**src/rtl/beep_generator.sv**
```systemverilog
// Emits `count` beeps of a TONE_DIV square wave separated by OFF_CYCLES of silence.
// Define BEEP_QUEUE_EN to add a one-deep pending request slot honoured at sequence end.
module beep_generator #(
    parameter int unsigned TONE_DIV   = 25000,
    parameter int unsigned ON_CYCLES  = 10000000,
    parameter int unsigned OFF_CYCLES = 10000000
) (
    input  logic       clk,
    input  logic       rst,
    input  logic       start,
    input  logic [2:0] count,
    output logic       buzz,
    output logic       busy,
    output logic       done
);

    typedef enum logic [1:0] {
        IDLE,
        ON,
        OFF
    } state_t;

    localparam logic [31:0] TONE_LAST = TONE_DIV - 1;
    localparam logic [31:0] ON_LAST   = ON_CYCLES - 1;
    localparam logic [31:0] OFF_LAST  = OFF_CYCLES - 1;

    state_t      state;
    state_t      state_next;
    logic [2:0]  beeps_left;
    logic [2:0]  beeps_left_next;
    logic [31:0] dur_cnt;
    logic [31:0] dur_cnt_next;
    logic [31:0] tone_cnt;
    logic [31:0] tone_cnt_next;
    logic        tone_phase;
    logic        tone_phase_next;
    logic        done_r;
    logic        done_next;

    // launch/launch_count say whether IDLE starts a sequence this cycle and with how many beeps
    logic        launch;
    logic [2:0]  launch_count;

`ifdef BEEP_QUEUE_EN
    logic        pend_valid;
    logic        pend_valid_next;
    logic [2:0]  pend_count;
    logic [2:0]  pend_count_next;

    always_ff @(posedge clk) begin
        if (rst) begin
            pend_valid <= 1'b0;
            pend_count <= 3'd0;
        end else begin
            pend_valid <= pend_valid_next;
            pend_count <= pend_count_next;
        end
    end

    // A queued request takes priority over an external start in the done cycle
    always_comb begin
        pend_valid_next = pend_valid;
        pend_count_next = pend_count;
        launch          = 1'b0;
        launch_count    = count;
        if (state == IDLE) begin
            if (done_r && pend_valid) begin
                launch          = 1'b1;
                launch_count    = pend_count;
                pend_valid_next = 1'b0;
            end else if (start && (count != 3'd0)) begin
                launch = 1'b1;
            end
        end else if (start && (count != 3'd0) && !pend_valid) begin
            pend_valid_next = 1'b1;
            pend_count_next = count;
        end
    end
`else
    always_comb begin
        launch       = (state == IDLE) && start && (count != 3'd0);
        launch_count = count;
    end
`endif

    always_ff @(posedge clk) begin
        if (rst) begin
            state      <= IDLE;
            beeps_left <= 3'd0;
            dur_cnt    <= 32'd0;
            tone_cnt   <= 32'd0;
            tone_phase <= 1'b0;
            done_r     <= 1'b0;
        end else begin
            state      <= state_next;
            beeps_left <= beeps_left_next;
            dur_cnt    <= dur_cnt_next;
            tone_cnt   <= tone_cnt_next;
            tone_phase <= tone_phase_next;
            done_r     <= done_next;
        end
    end

    always_comb begin
        state_next      = state;
        beeps_left_next = beeps_left;
        dur_cnt_next    = dur_cnt;
        tone_cnt_next   = tone_cnt;
        tone_phase_next = tone_phase;
        done_next       = 1'b0;
        case (state)
            IDLE: begin
                if (launch) begin
                    state_next      = ON;
                    beeps_left_next = launch_count;
                    dur_cnt_next    = 32'd0;
                    tone_cnt_next   = 32'd0;
                    tone_phase_next = 1'b1;
                end
            end
            ON: begin
                if (tone_cnt == TONE_LAST) begin
                    tone_cnt_next   = 32'd0;
                    tone_phase_next = ~tone_phase;
                end else begin
                    tone_cnt_next = tone_cnt + 32'd1;
                end
                // Last beep goes straight to IDLE so no trailing silence is added
                if (dur_cnt == ON_LAST) begin
                    dur_cnt_next    = 32'd0;
                    beeps_left_next = beeps_left - 3'd1;
                    if (beeps_left == 3'd1) begin
                        state_next = IDLE;
                        done_next  = 1'b1;
                    end else begin
                        state_next = OFF;
                    end
                end else begin
                    dur_cnt_next = dur_cnt + 32'd1;
                end
            end
            OFF: begin
                if (dur_cnt == OFF_LAST) begin
                    state_next      = ON;
                    dur_cnt_next    = 32'd0;
                    tone_cnt_next   = 32'd0;
                    tone_phase_next = 1'b1;
                end else begin
                    dur_cnt_next = dur_cnt + 32'd1;
                end
            end
            default: begin
                state_next = IDLE;
            end
        endcase
    end

    assign buzz = (state == ON) && tone_phase;
    assign busy = (state != IDLE);
    assign done = done_r;

endmodule

```
**config.mk**
```make
export PLATFORM = asap7
export DESIGN_NAME = beep_generator
export DESIGN_NICKNAME = d
export VERILOG_FILES = /design/src/rtl/beep_generator.sv
export SDC_FILE = /design/constraint.sdc
export NUM_CORES = 1
export LEC_CHECK = 0
export BUFFER_PORTS_ARGS = -buffer_cell BUFx2_ASAP7_75t_R
export CORE_ASPECT_RATIO = 1.1
export CORE_UTILIZATION = 47
export CORNER = TC
export CTS_CLUSTER_SIZE = 8
export DETAILED_ROUTE_END_ITERATION = 10
export PLACE_DENSITY = 0.61
export SLEW_MARGIN = 15
export SYNTH_ARGS = -nofsm -noshare
export SYNTH_HDL_FRONTEND = slang
export SYNTH_SLANG_ARGS = --single-unit
```
**constraint.sdc**
```tcl
# times in ps, capacitances in fF
create_clock -name clk -period 1010 [get_ports clk]
set_input_delay 50.5 -clock clk [delete_from_list [all_inputs] [get_ports clk]]
set_output_delay 50.5 -clock clk [all_outputs]
set_load 2 [all_outputs]
```
==> results.md, run 1 <==
- The routed layout has 3893 vias.
- In the routed design, unresolved DRC markers number 0.
- The highest net fanout along the worst path is 21.
- The number of synthesized register bits is 71.
- The buffers inserted during post-CTS setup optimization is 0.
- The total number of clock tree sinks is 71.
- Row generation in the floorplan step produced 42 rows.
- Headroom to the max-slew limit came out at 0.4460.
- CTS placed an instance of BUFx4 at the clock tree root.
- The clock tree from TritonCTS is done.
- The count of final hold-check violations is 0.
- The height of the die is 13.49 µm.
- The endpoint required time on the critical path is 1068 ps.
- Setup repair after global routing left no endpoint under its margin.
- Port buffering added 8 buffers.
- Hold is met by 26.96 ps.
- The routability-driven placement congestion ratio is 0.5113.
- The logic gate share of total power is 0.081.
- The number of instances in the synthesized netlist is 440.
- After clock tree synthesis, the clock-pin slew on the worst setup and hold paths is 24 ps.
- The fraction of layout cells with a size suffix above 1 is 0.2427.
- The worst hold path belongs to the class in2reg.
- For this run, the register share of the synthesized area comes to 0.3673.
- The areal power density over the cells is 2990 nW/µm².
- The pre-antenna-repair detailed-routing pass consisted of 4 iterations.
- For this design the static power due to leakage is 0.05355 µW.
- For the final database, setup skew stands at 3.967 ps.
- The starting density of the core is 0.4794.
- A synthesized cell averages 0.1281 µm².
- The clock network fraction of total power is 0.448.
- For this run, the top clock speed supported by timing is 2607 MHz.
- The post-synthesis to final-layout area growth is 7.347%.
- The clock insertion delay at the later pin of the skew report is 63 ps.
- The number of warnings printed during yosys synthesis is 1.
- Setup violations remaining at the end of the flow were counted as 0.
- Using the TritonRoute via totals, the vias-per-cell ratio works out to 7.359.
- The sequential share of power is 0.471.
- 0 antenna diodes ended up in the layout.
- The pin count of the biggest net entering global routing is 26.
- The I/O pin total is 9.
- The mapped netlist covers 56.37 µm².
- The internal power is 139.8 µW.
- The slew at the pin closest to its max-slew limit is 177.3 ps.
- The count of H-tree levels built during CTS is 3.
- The run finished with clean final reports.
- Synthesis produced a netlist with a net count of 446.
- The number of buffers between clock root and the deepest sink is 2.
- The average wire length per cell after detail routing is 1.936 µm.
- The area of the die is 167.8 µm².
- The filler cell count is 625.
- The via count of the first global-routing pass was 3632.
- Of the total power, the share spent switching nets is 0.2270.
- The total length of routed wires is 1.024 mm.
- VDD sags by at most 1.367 mV.
- The sequential cell area in the final layout is 20.70 µm².
- The global-route usage over all layers is 0.07744.
- Summing all multi-input logic gate instances after layout gives 32.64 µm².
- The total clock buffers created by CTS is 9.
- In this run the horizontal extent of the chip is 12.44 µm.
- Max-cap violations in this run came to 0.
- The count of antenna-violating nets left after detailed routing is 0.
- Gates resized during post-CTS repair numbered 0.
- The kind of end point of the critical path is a register.
- The first global-routing pass estimated 1.673 mm of wire.
- The global route total overflow is 0.
- The number of hold buffers added after CTS was 0.
- Synthesis instantiated 32 different standard cells from the library.
- In the final design database the tool counted 446 nets.
- Adding up every negative setup slack in the final design gives 0 ps.
- The critical path startpoint category is a register.
- The number of max-slew violations in the final report came to 0.
- The core region area is 117.6 µm².
- In this run the power spent charging and discharging nets is 41.07 µW.
- The arrival time at the worst endpoint is 442 ps.
- The type of the worst setup path is reg2reg.
- The initial DRC count is 46.
- The wire-length estimate of the detail-placed layout is 711.8 µm.
- The post-route minimum period is 383.6 ps.
- The ratio of final minimum period to clock period is 0.3798.
-- cell type report --
class	instances	area share
sequential	71	0.3422
inverter	35	0.02530
multi-input combinational	315	0.5395
tap	84	0.04048
clock inverter	1	0.001205
timing repair buffer	8	0.009639
clock buffer	15	0.04169
-- worst max-delay path, cell delays in order, from the launching register on --
cell      delay [ps]
DFFHQNx1          81
AND4x1            39
AND5x1            45
AND5x1            45
AO21x1            92
OAI21x1           33
AO32x1            39
-- synthesized netlist by cell type (all sizes together) --
master / instances / area share
NOR3: 4 / 0.011
OR2: 15 / 0.023
AO21: 28 / 0.043
AOI211: 2 / 0.0062
DFFHQN: 71 / 0.37
NAND2: 19 / 0.029
OR5: 8 / 0.017
XOR2: 16 / 0.046
AO31: 1 / 0.0041
AND4: 9 / 0.016
OR3: 41 / 0.064
OAI21: 18 / 0.037
BUF: 19 / 0.026
INV: 35 / 0.027
OA21: 10 / 0.018
AOI21: 17 / 0.035
OA31: 2 / 0.0078
OR4: 30 / 0.055
OAI22: 1 / 0.0026
AND2: 27 / 0.042
OA211: 6 / 0.012
AO32: 8 / 0.017
AND3: 28 / 0.044
AO22: 1 / 0.0023
XNOR2: 4 / 0.011
AND5: 8 / 0.017
NOR2: 12 / 0.019
-- per-layer routing --
layer / routed length (µm) / global-route usage / vias up
M1: - / - / 1591
M2: 417 / 0.1640 / 2177
M3: 541 / 0.1680 / 108
M4: 41 / 0.01476 / 17
M5: 24 / 0.02772 / 0
M6: 0 / 0 / 0
M7: 0 / 0 / -
-- cells in the final DEF, fill, tap and decap left out, types with 2 or more instances in the layout --
cell type  Yosys  final
BUFx4          0      9
BUFx24         0      2
OR4x1         29     29
XOR2x2        16     16
OR5x1          8      8
NAND2x1       19     19
DFFHQNx1      71     71
AO32x1         7      7
XNOR2x2        4      4
AND3x1        27     27
OR2x2         15     15
OA21x2        10     10
OA211x2        6      6
NOR2x1        12     12
INVx1         35     35
AND5x1         8      8
OAI21x1       18     18
AOI21x1       17     17
OR3x1         41     41
AND2x2        27     27
AOI211x1       2      2
AND4x1         9      9
BUFx10         0      3
AO21x1        28     28
NOR3x1         4      4
BUFx2         16      8
OA31x2         2      2
-- state kept, by name, summed over array words and instances (netlist names) --
name and flops:
done 1, beeps_left 3, state 2, dur_cnt 32
tone_phase 1, tone_cnt 32
-- stage by stage --
| step | std cells | cell area (µm²) | setup slack [ps] | util | power (µW) |
|---|---|---|---|---|---|
| finish | 529 | 60.51 | 626.4 | 0.5146 | 180.9 |
| global route | 529 | 60.51 | 614.5 | 0.5146 | 185.5 |
| CTS | 529 | 60.51 | 630.4 | 0.5146 | 181.7 |
| detailed placement | 513 | 57.91 | 635.8 | 0.4926 | 103.5 |
| global placement | 513 | 57.91 | 640.7 | 0.4926 | 103.4 |
| floorplan | 440 | 56.37 | 670.8 | - | 101.9 |
-- power by group through the flow --
| stage | Sequential [µW] | Combinational, µW | Clock (µW) |
|---|---|---|---|
| floorplan | 88.5 | 13.4 | 0 |
| global placement | 88.8 | 14.5 | 0 |
| detailed placement | 88.8 | 14.6 | 0 |
| CTS | 85.2 | 14.7 | 81.8 |
| global route | 85.3 | 15.4 | 84.7 |
| finish | 85.2 | 14.6 | 81.0 |
-- logic make-up (layout without fill, tap and decap cells) --
kind of cell              after synthesis  count (layout)  synth area share
buffers and inverters                  54              59           0.05354
xor gates and xnor gates               20              20           0.05691
and+or+nand+nor                       201             201            0.3360
DFF                                    71              71            0.3673
AOI/OAI and AO/OA                      94              94            0.1862
-- path summary, 6_finish.rpt --
path / startpoint / endpoint / slack [ps] / depth (start not counted)
max: dur_cnt[11] / tone_cnt[11] / 626 / 6
min: count[0] / beeps_left[0] / 27 / 3
max reg2reg: dur_cnt[11] / tone_cnt[11] / 626 / 6
min reg2reg: tone_phase / tone_phase / 55 / 1
Power figures use the tool's default switching activity.
==> run 2: changes to the inputs <==
==> constraint.sdc (replaced) <==
# times in ps, capacitances in fF
create_clock -name clk -period 370 [get_ports clk]
set_input_delay 18.5 -clock clk [delete_from_list [all_inputs] [get_ports clk]]
set_output_delay 18.5 -clock clk [all_outputs]
set_load 2 [all_outputs]
==> results.md, run 2 (synthesis results as in run 1) <==
- The flow ran to the end, and the final reports show no timing, DRC or antenna violations.
- The die covers 167.8 µm².
- Setup violations remaining at the end of the flow were counted as 0.
- The via count of the first global-routing pass is 3773.
- The number of nets in the final layout is 465.
- Setup slack on the critical path of the routed design comes to 31.46 ps.
- The total number of clock tree sinks is 71.
- The critical path startpoint category is a register.
- Across the run, the number of max-cap violations was 0.
- The arrival time at the worst endpoint is 388 ps.
- The number of remaining DRC errors is 0.
- Summed over all layers, the global routing overflow is 0.
- The clock root buffer is BUFx4.
- The total iterations of the first detailed-routing run is 2.
- The post-synthesis to final-layout area growth is 8.278%.
- The register-to-register setup slack is 31 ps.
- The largest registers in the layout are dur_cnt: 32 flops, tone_cnt: 32 flops, beeps_left: 3 flops.
- The global-route usage over all layers is 0.08085.
- The critical path is of the reg2reg type.
- After clock tree synthesis, the clock-pin slew on the worst setup and hold paths is 25 ps.
- The library cell used most frequently in the layout, excluding fill and tap cells, is DFFHQNx1.
- For this design the ratio of total power to cell area is 6788 nW/µm².
- The worst slew margin relative to its limit is 0.5907.
- The worst setup path is captured at a register.
- The starting density of the core is 0.4794.
- The worst hold path passes through 3 cells.
- The clock tree synthesis step divided the H-tree into 3 levels.
- The most critical setup path has its startpoint at tone_cnt[0].
- The post-route minimum period is 338.5 ps.
- After floorplanning, the core was divided into 42 placement rows.
- For the final routed database, the setup TNS stands at 0 ps.
- The first global-routing pass estimated 1.750 mm of wire.
- The pin count of the biggest net entering global routing is 24.
- The post-placement setup slack is 33.92 ps.
- The worst register-to-register path begins at tone_cnt[0].
- Clock latency on the worst-skew pair, taken at its later pin, is 62 ps.
- The estimated wirelength of the detail-placed design is 732.1 µm.
- In the final routing, the length of wire on M2 measures 418 µm.
- The routability-driven placement congestion ratio is 0.5032.
- Following the worst setup path forward leads to its endpoint at tone_cnt[28].
- Dividing the detail-routed wire length by the instance count gives 1.914 µm.
- In this run the remaining antenna-violating nets after routing total 0.
- At the pin with the least slew margin, the transition time is 131.0 ps.
- In the layout the commonest cells are DFFHQNx1, OR3x1, INVx1.
- The number of diodes added for antenna fixing is 0.
- From left edge to right edge, the die measures 12.44 µm.
- The clock passes through at most 2 buffers.
- The leakage power of the design is 0.05478 µW.
- The signal on the critical path passes through OR4x1 > OR4x1 > BUFx3 > OR3x1 > OR3x1 > OR2x2 > AOI21x1.
- The M4 wire length is 50 µm.
- The filler cell count is 598.
- The ratio of final minimum period to clock period is 0.9150.
- Using the TritonRoute via totals, the vias-per-cell ratio works out to 7.319.
- The endpoint identified for the worst register-to-register timing path is tone_cnt[28].
- Of the cells placed in the final design, the portion with a size suffix greater than 1 is 0.2737.
- Timing would allow up to 2954 MHz.
- Setup repair after global routing left no endpoint under its margin.
- The depth of the most critical reg-to-reg path is 7.
- The floorplan step defined a core boundary enclosing 117.6 µm².
- For this design the top-level I/O count stands at 9.
- The largest single stage delay on the critical path is 74 ps.
- Summed over all layers, the routed wires come to 1.049 mm.
- The master of the slowest instance on the critical path is DFFHQNx1.
- The endpoint required time on the critical path is 420 ps.
- The worst vdd rail ir drop is 2.621 mV.
- The initial DRC count is 81.
- TritonCTS built the clock tree.
- The highest net fanout along the worst path is 8.
- The count of final hold-check violations is 0.
- The height of the die is 13.49 µm.
- Summing over every cut layer, the via total after detailed routing is 4011.
- The worst hold path belongs to the class in2reg.
- The number of max-slew violations in the final report is 0.
- In this run the tool buffered the top-level ports with 8 buffer cells.
- The largest clock skew in the final design is 4.401 ps.
- Detailed routing placed a total of 562 µm of wire on M3.
- The total clock buffers created by CTS is 9.
## run 2: final cells by class
| class | instances | area, µm² | share of cell area |
|---|---|---|---|
| Inverter | 35 | 1.531 | 0.02508 |
| Multi-Input combinational cell | 315 | 32.64 | 0.5349 |
| Clock buffer | 13 | 1.254 | 0.02054 |
| Clock inverter | 3 | 0.2187 | 0.003583 |
| Tap cell | 84 | 2.449 | 0.04013 |
| Sequential cell | 71 | 20.70 | 0.3392 |
| Timing Repair Buffer | 27 | 2.231 | 0.03655 |
## run 2: critical path, delay by kind of cell, from the launching register on
family	cells	cell delay (ps)
AND/OR/NAND/NOR	5	208
flip-flops	1	74
buffers and inverters	1	31
AO/OA/AOI/OAI	1	11
## run 2: power by group
group | switching, µW | internal (µW) | total (µW) | leakage (µW)
registers | 3.55 | 229 | 233 | 0.0156
logic | 24.8 | 17.1 | 41.9 | 0.0376
clock network | 79.8 | 59.7 | 140 | 0.00165
## run 2: how the worst min path moves through the flow
stage,from,endpoint,slack (ps)
finish,count[2],beeps_left[2],9
floorplan,rst,dur_cnt[1],35
global placement,tone_phase,tone_phase,55
global route,count[2],beeps_left[2],6
detailed placement,tone_phase,tone_phase,56
CTS,count[2],beeps_left[2],8
## run 2: what timing repair did
action / in CTS / in global routing
hold endpoints to repair: 1 / 0
setup buffers: 0 / 0
setup endpoints to repair: 0 / 0
hold buffers: 1 / 0
gates resized for setup: 0 / 0
## run 2: routing by layer
layer | vias up | share of wire | GRT usage
M1 | 1629 | - | -
M2 | 2205 | 0.40 | 0.1756
M3 | 159 | 0.54 | 0.1753
M4 | 18 | 0.048 | 0.01476
M5 | 0 | 0.017 | 0.02475
M6 | 0 | 0 | 0
M7 | - | 0 | 0
## run 2: metrics by stage
| stage | util | instance area [µm²] | total power (µW) | instances | hold WS, ps |
|---|---|---|---|---|---|
| detailed placement | 0.5060 | 59.49 | 284.4 | 531 | 55.60 |
| global placement | 0.5060 | 59.49 | 284.1 | 531 | 54.64 |
| finish | 0.5191 | 61.03 | 414.3 | 548 | 8.544 |
| CTS | 0.5191 | 61.03 | 417.2 | 548 | 7.923 |
| global route | 0.5191 | 61.03 | 427.6 | 548 | 5.810 |
| floorplan | - | 56.37 | 278.2 | 440 | 35.39 |
==> run 3: changes to the inputs <==
--- a/config.mk
+++ b/config.mk
@@ -12,6 +12,7 @@
 export CTS_CLUSTER_SIZE = 8
 export DETAILED_ROUTE_END_ITERATION = 10
 export PLACE_DENSITY = 0.61
+export REMOVE_ABC_BUFFERS = 1
 export SLEW_MARGIN = 15
 export SYNTH_ARGS = -nofsm -noshare
 export SYNTH_HDL_FRONTEND = slang
==> results.md, run 3 (synthesis results as in run 1) <==
- The maximum operating frequency is 2956 MHz.
- In the routed design, unresolved DRC markers number 0.
- The initial DRC count is 156.
- The dominant delay contributor by cell family on the critical path is simple AND/OR/NAND/NOR gates.
- The routability-driven placement congestion ratio is 0.5065.
- The HPWL after detailed placement is 751.4 µm.
- The number of antenna diodes in the final layout is 0.
- At the placement stage, the worst setup path has a slack of 32.08 ps.
- For the pin with the worst max-slew slack, the measured transition is 135.8 ps.
- The count of H-tree levels built during CTS is 3.
- The via count of the first global-routing pass is 3853.
- The ratio of final minimum period to clock period is 0.9144.
- The critical path startpoint category is a register.
- The vias after detailed routing is 4001.
- Dividing the detail-routed wire length by the instance count gives 1.905 µm.
- Subtracting the final worst setup slack from the clock period gives 338.3 ps.
- Setup violations remaining at the end of the flow were counted as 0.
- Traced cell by cell, the critical path runs through OR4x1 > OR4x1 > OR5x1 > OR4x1 > XOR2x2 > AND2x2.
- The first global-routing pass estimated 1.744 mm of wire.
- The number of rows in the core area is 42.
- Counting the fill cells in the layout gives 652.
- The worst setup path is of the reg2reg kind.
- The largest registers in the layout are dur_cnt: 32 flops, tone_cnt: 32 flops, beeps_left: 3 flops.
- The area of the die is 167.8 µm².
- Together, buffers and inverters on the worst path number 0.
- In this run the worst hold path is classified as in2reg.
- For this configuration, the core starts out at a cell density of 0.4794.
- STA classifies the critical path endpoint as a register.
- The count of input and output buffers is 8.
- Summed over all layers, the routed wires come to 1.048 mm.
- The post-synthesis to final-layout area growth is 9.649%.
- Across every metal layer, demand over resource in global routing totals 0.08066.
- The number of clock buffers added by TritonCTS is 9.
- The tool flagged a number of max-cap violations equal to 0.
- The leading cell type in the layout, fill and taps excluded is DFFHQNx1.
- The I/O pin total is 9.
- The M3 routed wirelength is 566 µm.
- The core region is 117.6 µm².
- The total number of clock tree sinks is 71.
- The worst stage delay on the critical path is 65 ps.
- The number of max-slew violations in the final report was 0.
- The arrival time at the worst endpoint is 389 ps.
- The height of the die is 13.49 µm.
- The clock-pin slew of the registers on the worst-case setup and hold paths is 24 ps.
- In this run the worst path has a maximum fanout of 5.
- The least setup slack across all paths after layout is 31.69 ps.
- STA puts the critical path data required time at 421 ps.
- The leakage power of the design is 0.05598 µW.
- Overall power consumption after layout is estimated at 461.0 µW.
- The top cell types in the final layout, fill and taps aside, are DFFHQNx1, OR3x1, INVx1.
- The master of the slowest instance on the critical path is DFFHQNx1.
- The detailed router put a total of 405 µm of wire on M2.
- The global route total overflow is 0.
- Dividing the detail-routed via count by the number of cells gives 7.275.
- The areal power density over the cells is 7460 nW/µm².
- The most used cell along the critical path is OR4x1.
- The worst slew margin relative to its limit is 0.5756.
- Across the routed clock network, the largest skew measured is 3.949 ps.
- The clock root buffer is BUFx4.
- The count of final hold-check violations is 0.
- The later pin in the worst-skew pair is clocked with a latency of 63 ps.
- The final core area utilization is 0.5257.
- The number of nets in the final layout is 467.
- Counting along the longest clock path gives a buffer depth of 2.
- In this run the remaining antenna-violating nets after routing total 0.
- Entering global routing, the biggest net connects 22 pins.
- For this run, the detailed router's first-pass iteration total came to 2.
- In the final layout, the share of cells above drive strength 1 is 0.2768.
- The worst vdd rail ir drop is 3.383 mV.
- The run finished with clean final reports.
- Detailed routing placed a total of 52 µm of wire on M4.
- Setup repair after global routing left no endpoint under its margin.
- In this run the horizontal extent of the chip is 12.44 µm.
- The clock tree from TritonCTS is done.
- The final-layout setup total negative slack is 0 ps.
-- run 3: power breakdown --
group / total (µW) / switching [µW] / internal [µW]
Combinational: 42.9 / 25.2 / 17.6
Clock: 186 / 84.7 / 101
Sequential: 232 / 3.17 / 229
Total: 461 / 113 / 348
-- run 3: stage by stage --
step	hold WS [ps]	area [µm²]	std cells
final	7.179	61.80	550
after global routing	4.620	61.80	550
after CTS	6.522	61.80	550
after detailed placement	43.69	59.49	531
after global placement	43.23	59.49	531
after floorplan	13.21	54.88	421
-- run 3: tightest hold or removal path, cell delays in order --
cell and delay (ps):
BUFx2 13, BUFx2 24, BUFx2 23, AOI21x1 8
-- run 3: area by class of cell --
type | count | area (µm²) | share of cell area
multi-input cells | 315 | 32.64 | 0.5282
well taps | 84 | 2.449 | 0.03963
clock inverters | 3 | 0.2187 | 0.003539
inverters | 35 | 1.531 | 0.02477
clock buffers | 13 | 1.881 | 0.03043
repair buffers | 29 | 2.377 | 0.03845
flip-flops and latches | 71 | 20.70 | 0.3350
-- run 3: repair_timing --
action,4_1_cts,5_1_grt
hold endpoints to repair,2,0
resized for setup,0,0
setup buffers,0,0
hold buffers,3,0
-- run 3: path summary, 6_finish.rpt --
path / slack [ps] / cells after the start / endpoint / startpoint
max: 32 / 6 / dur_cnt[31] / dur_cnt[22]
min: 7 / 4 / state[1] / rst
max reg2reg: 32 / 6 / dur_cnt[31] / dur_cnt[22]
min reg2reg: 55 / 1 / tone_phase / tone_phase
-- run 3: per-layer routing --
| layer | up-vias | global-route usage | share of wire |
|---|---|---|---|
| M1 | 1633 | - | - |
| M2 | 2215 | 0.1664 | 0.39 |
| M3 | 130 | 0.1788 | 0.54 |
| M4 | 23 | 0.01548 | 0.050 |
| M5 | 0 | 0.02822 | 0.023 |
| M6 | 0 | 0 | 0 |
| M7 | - | 0 | 0 |
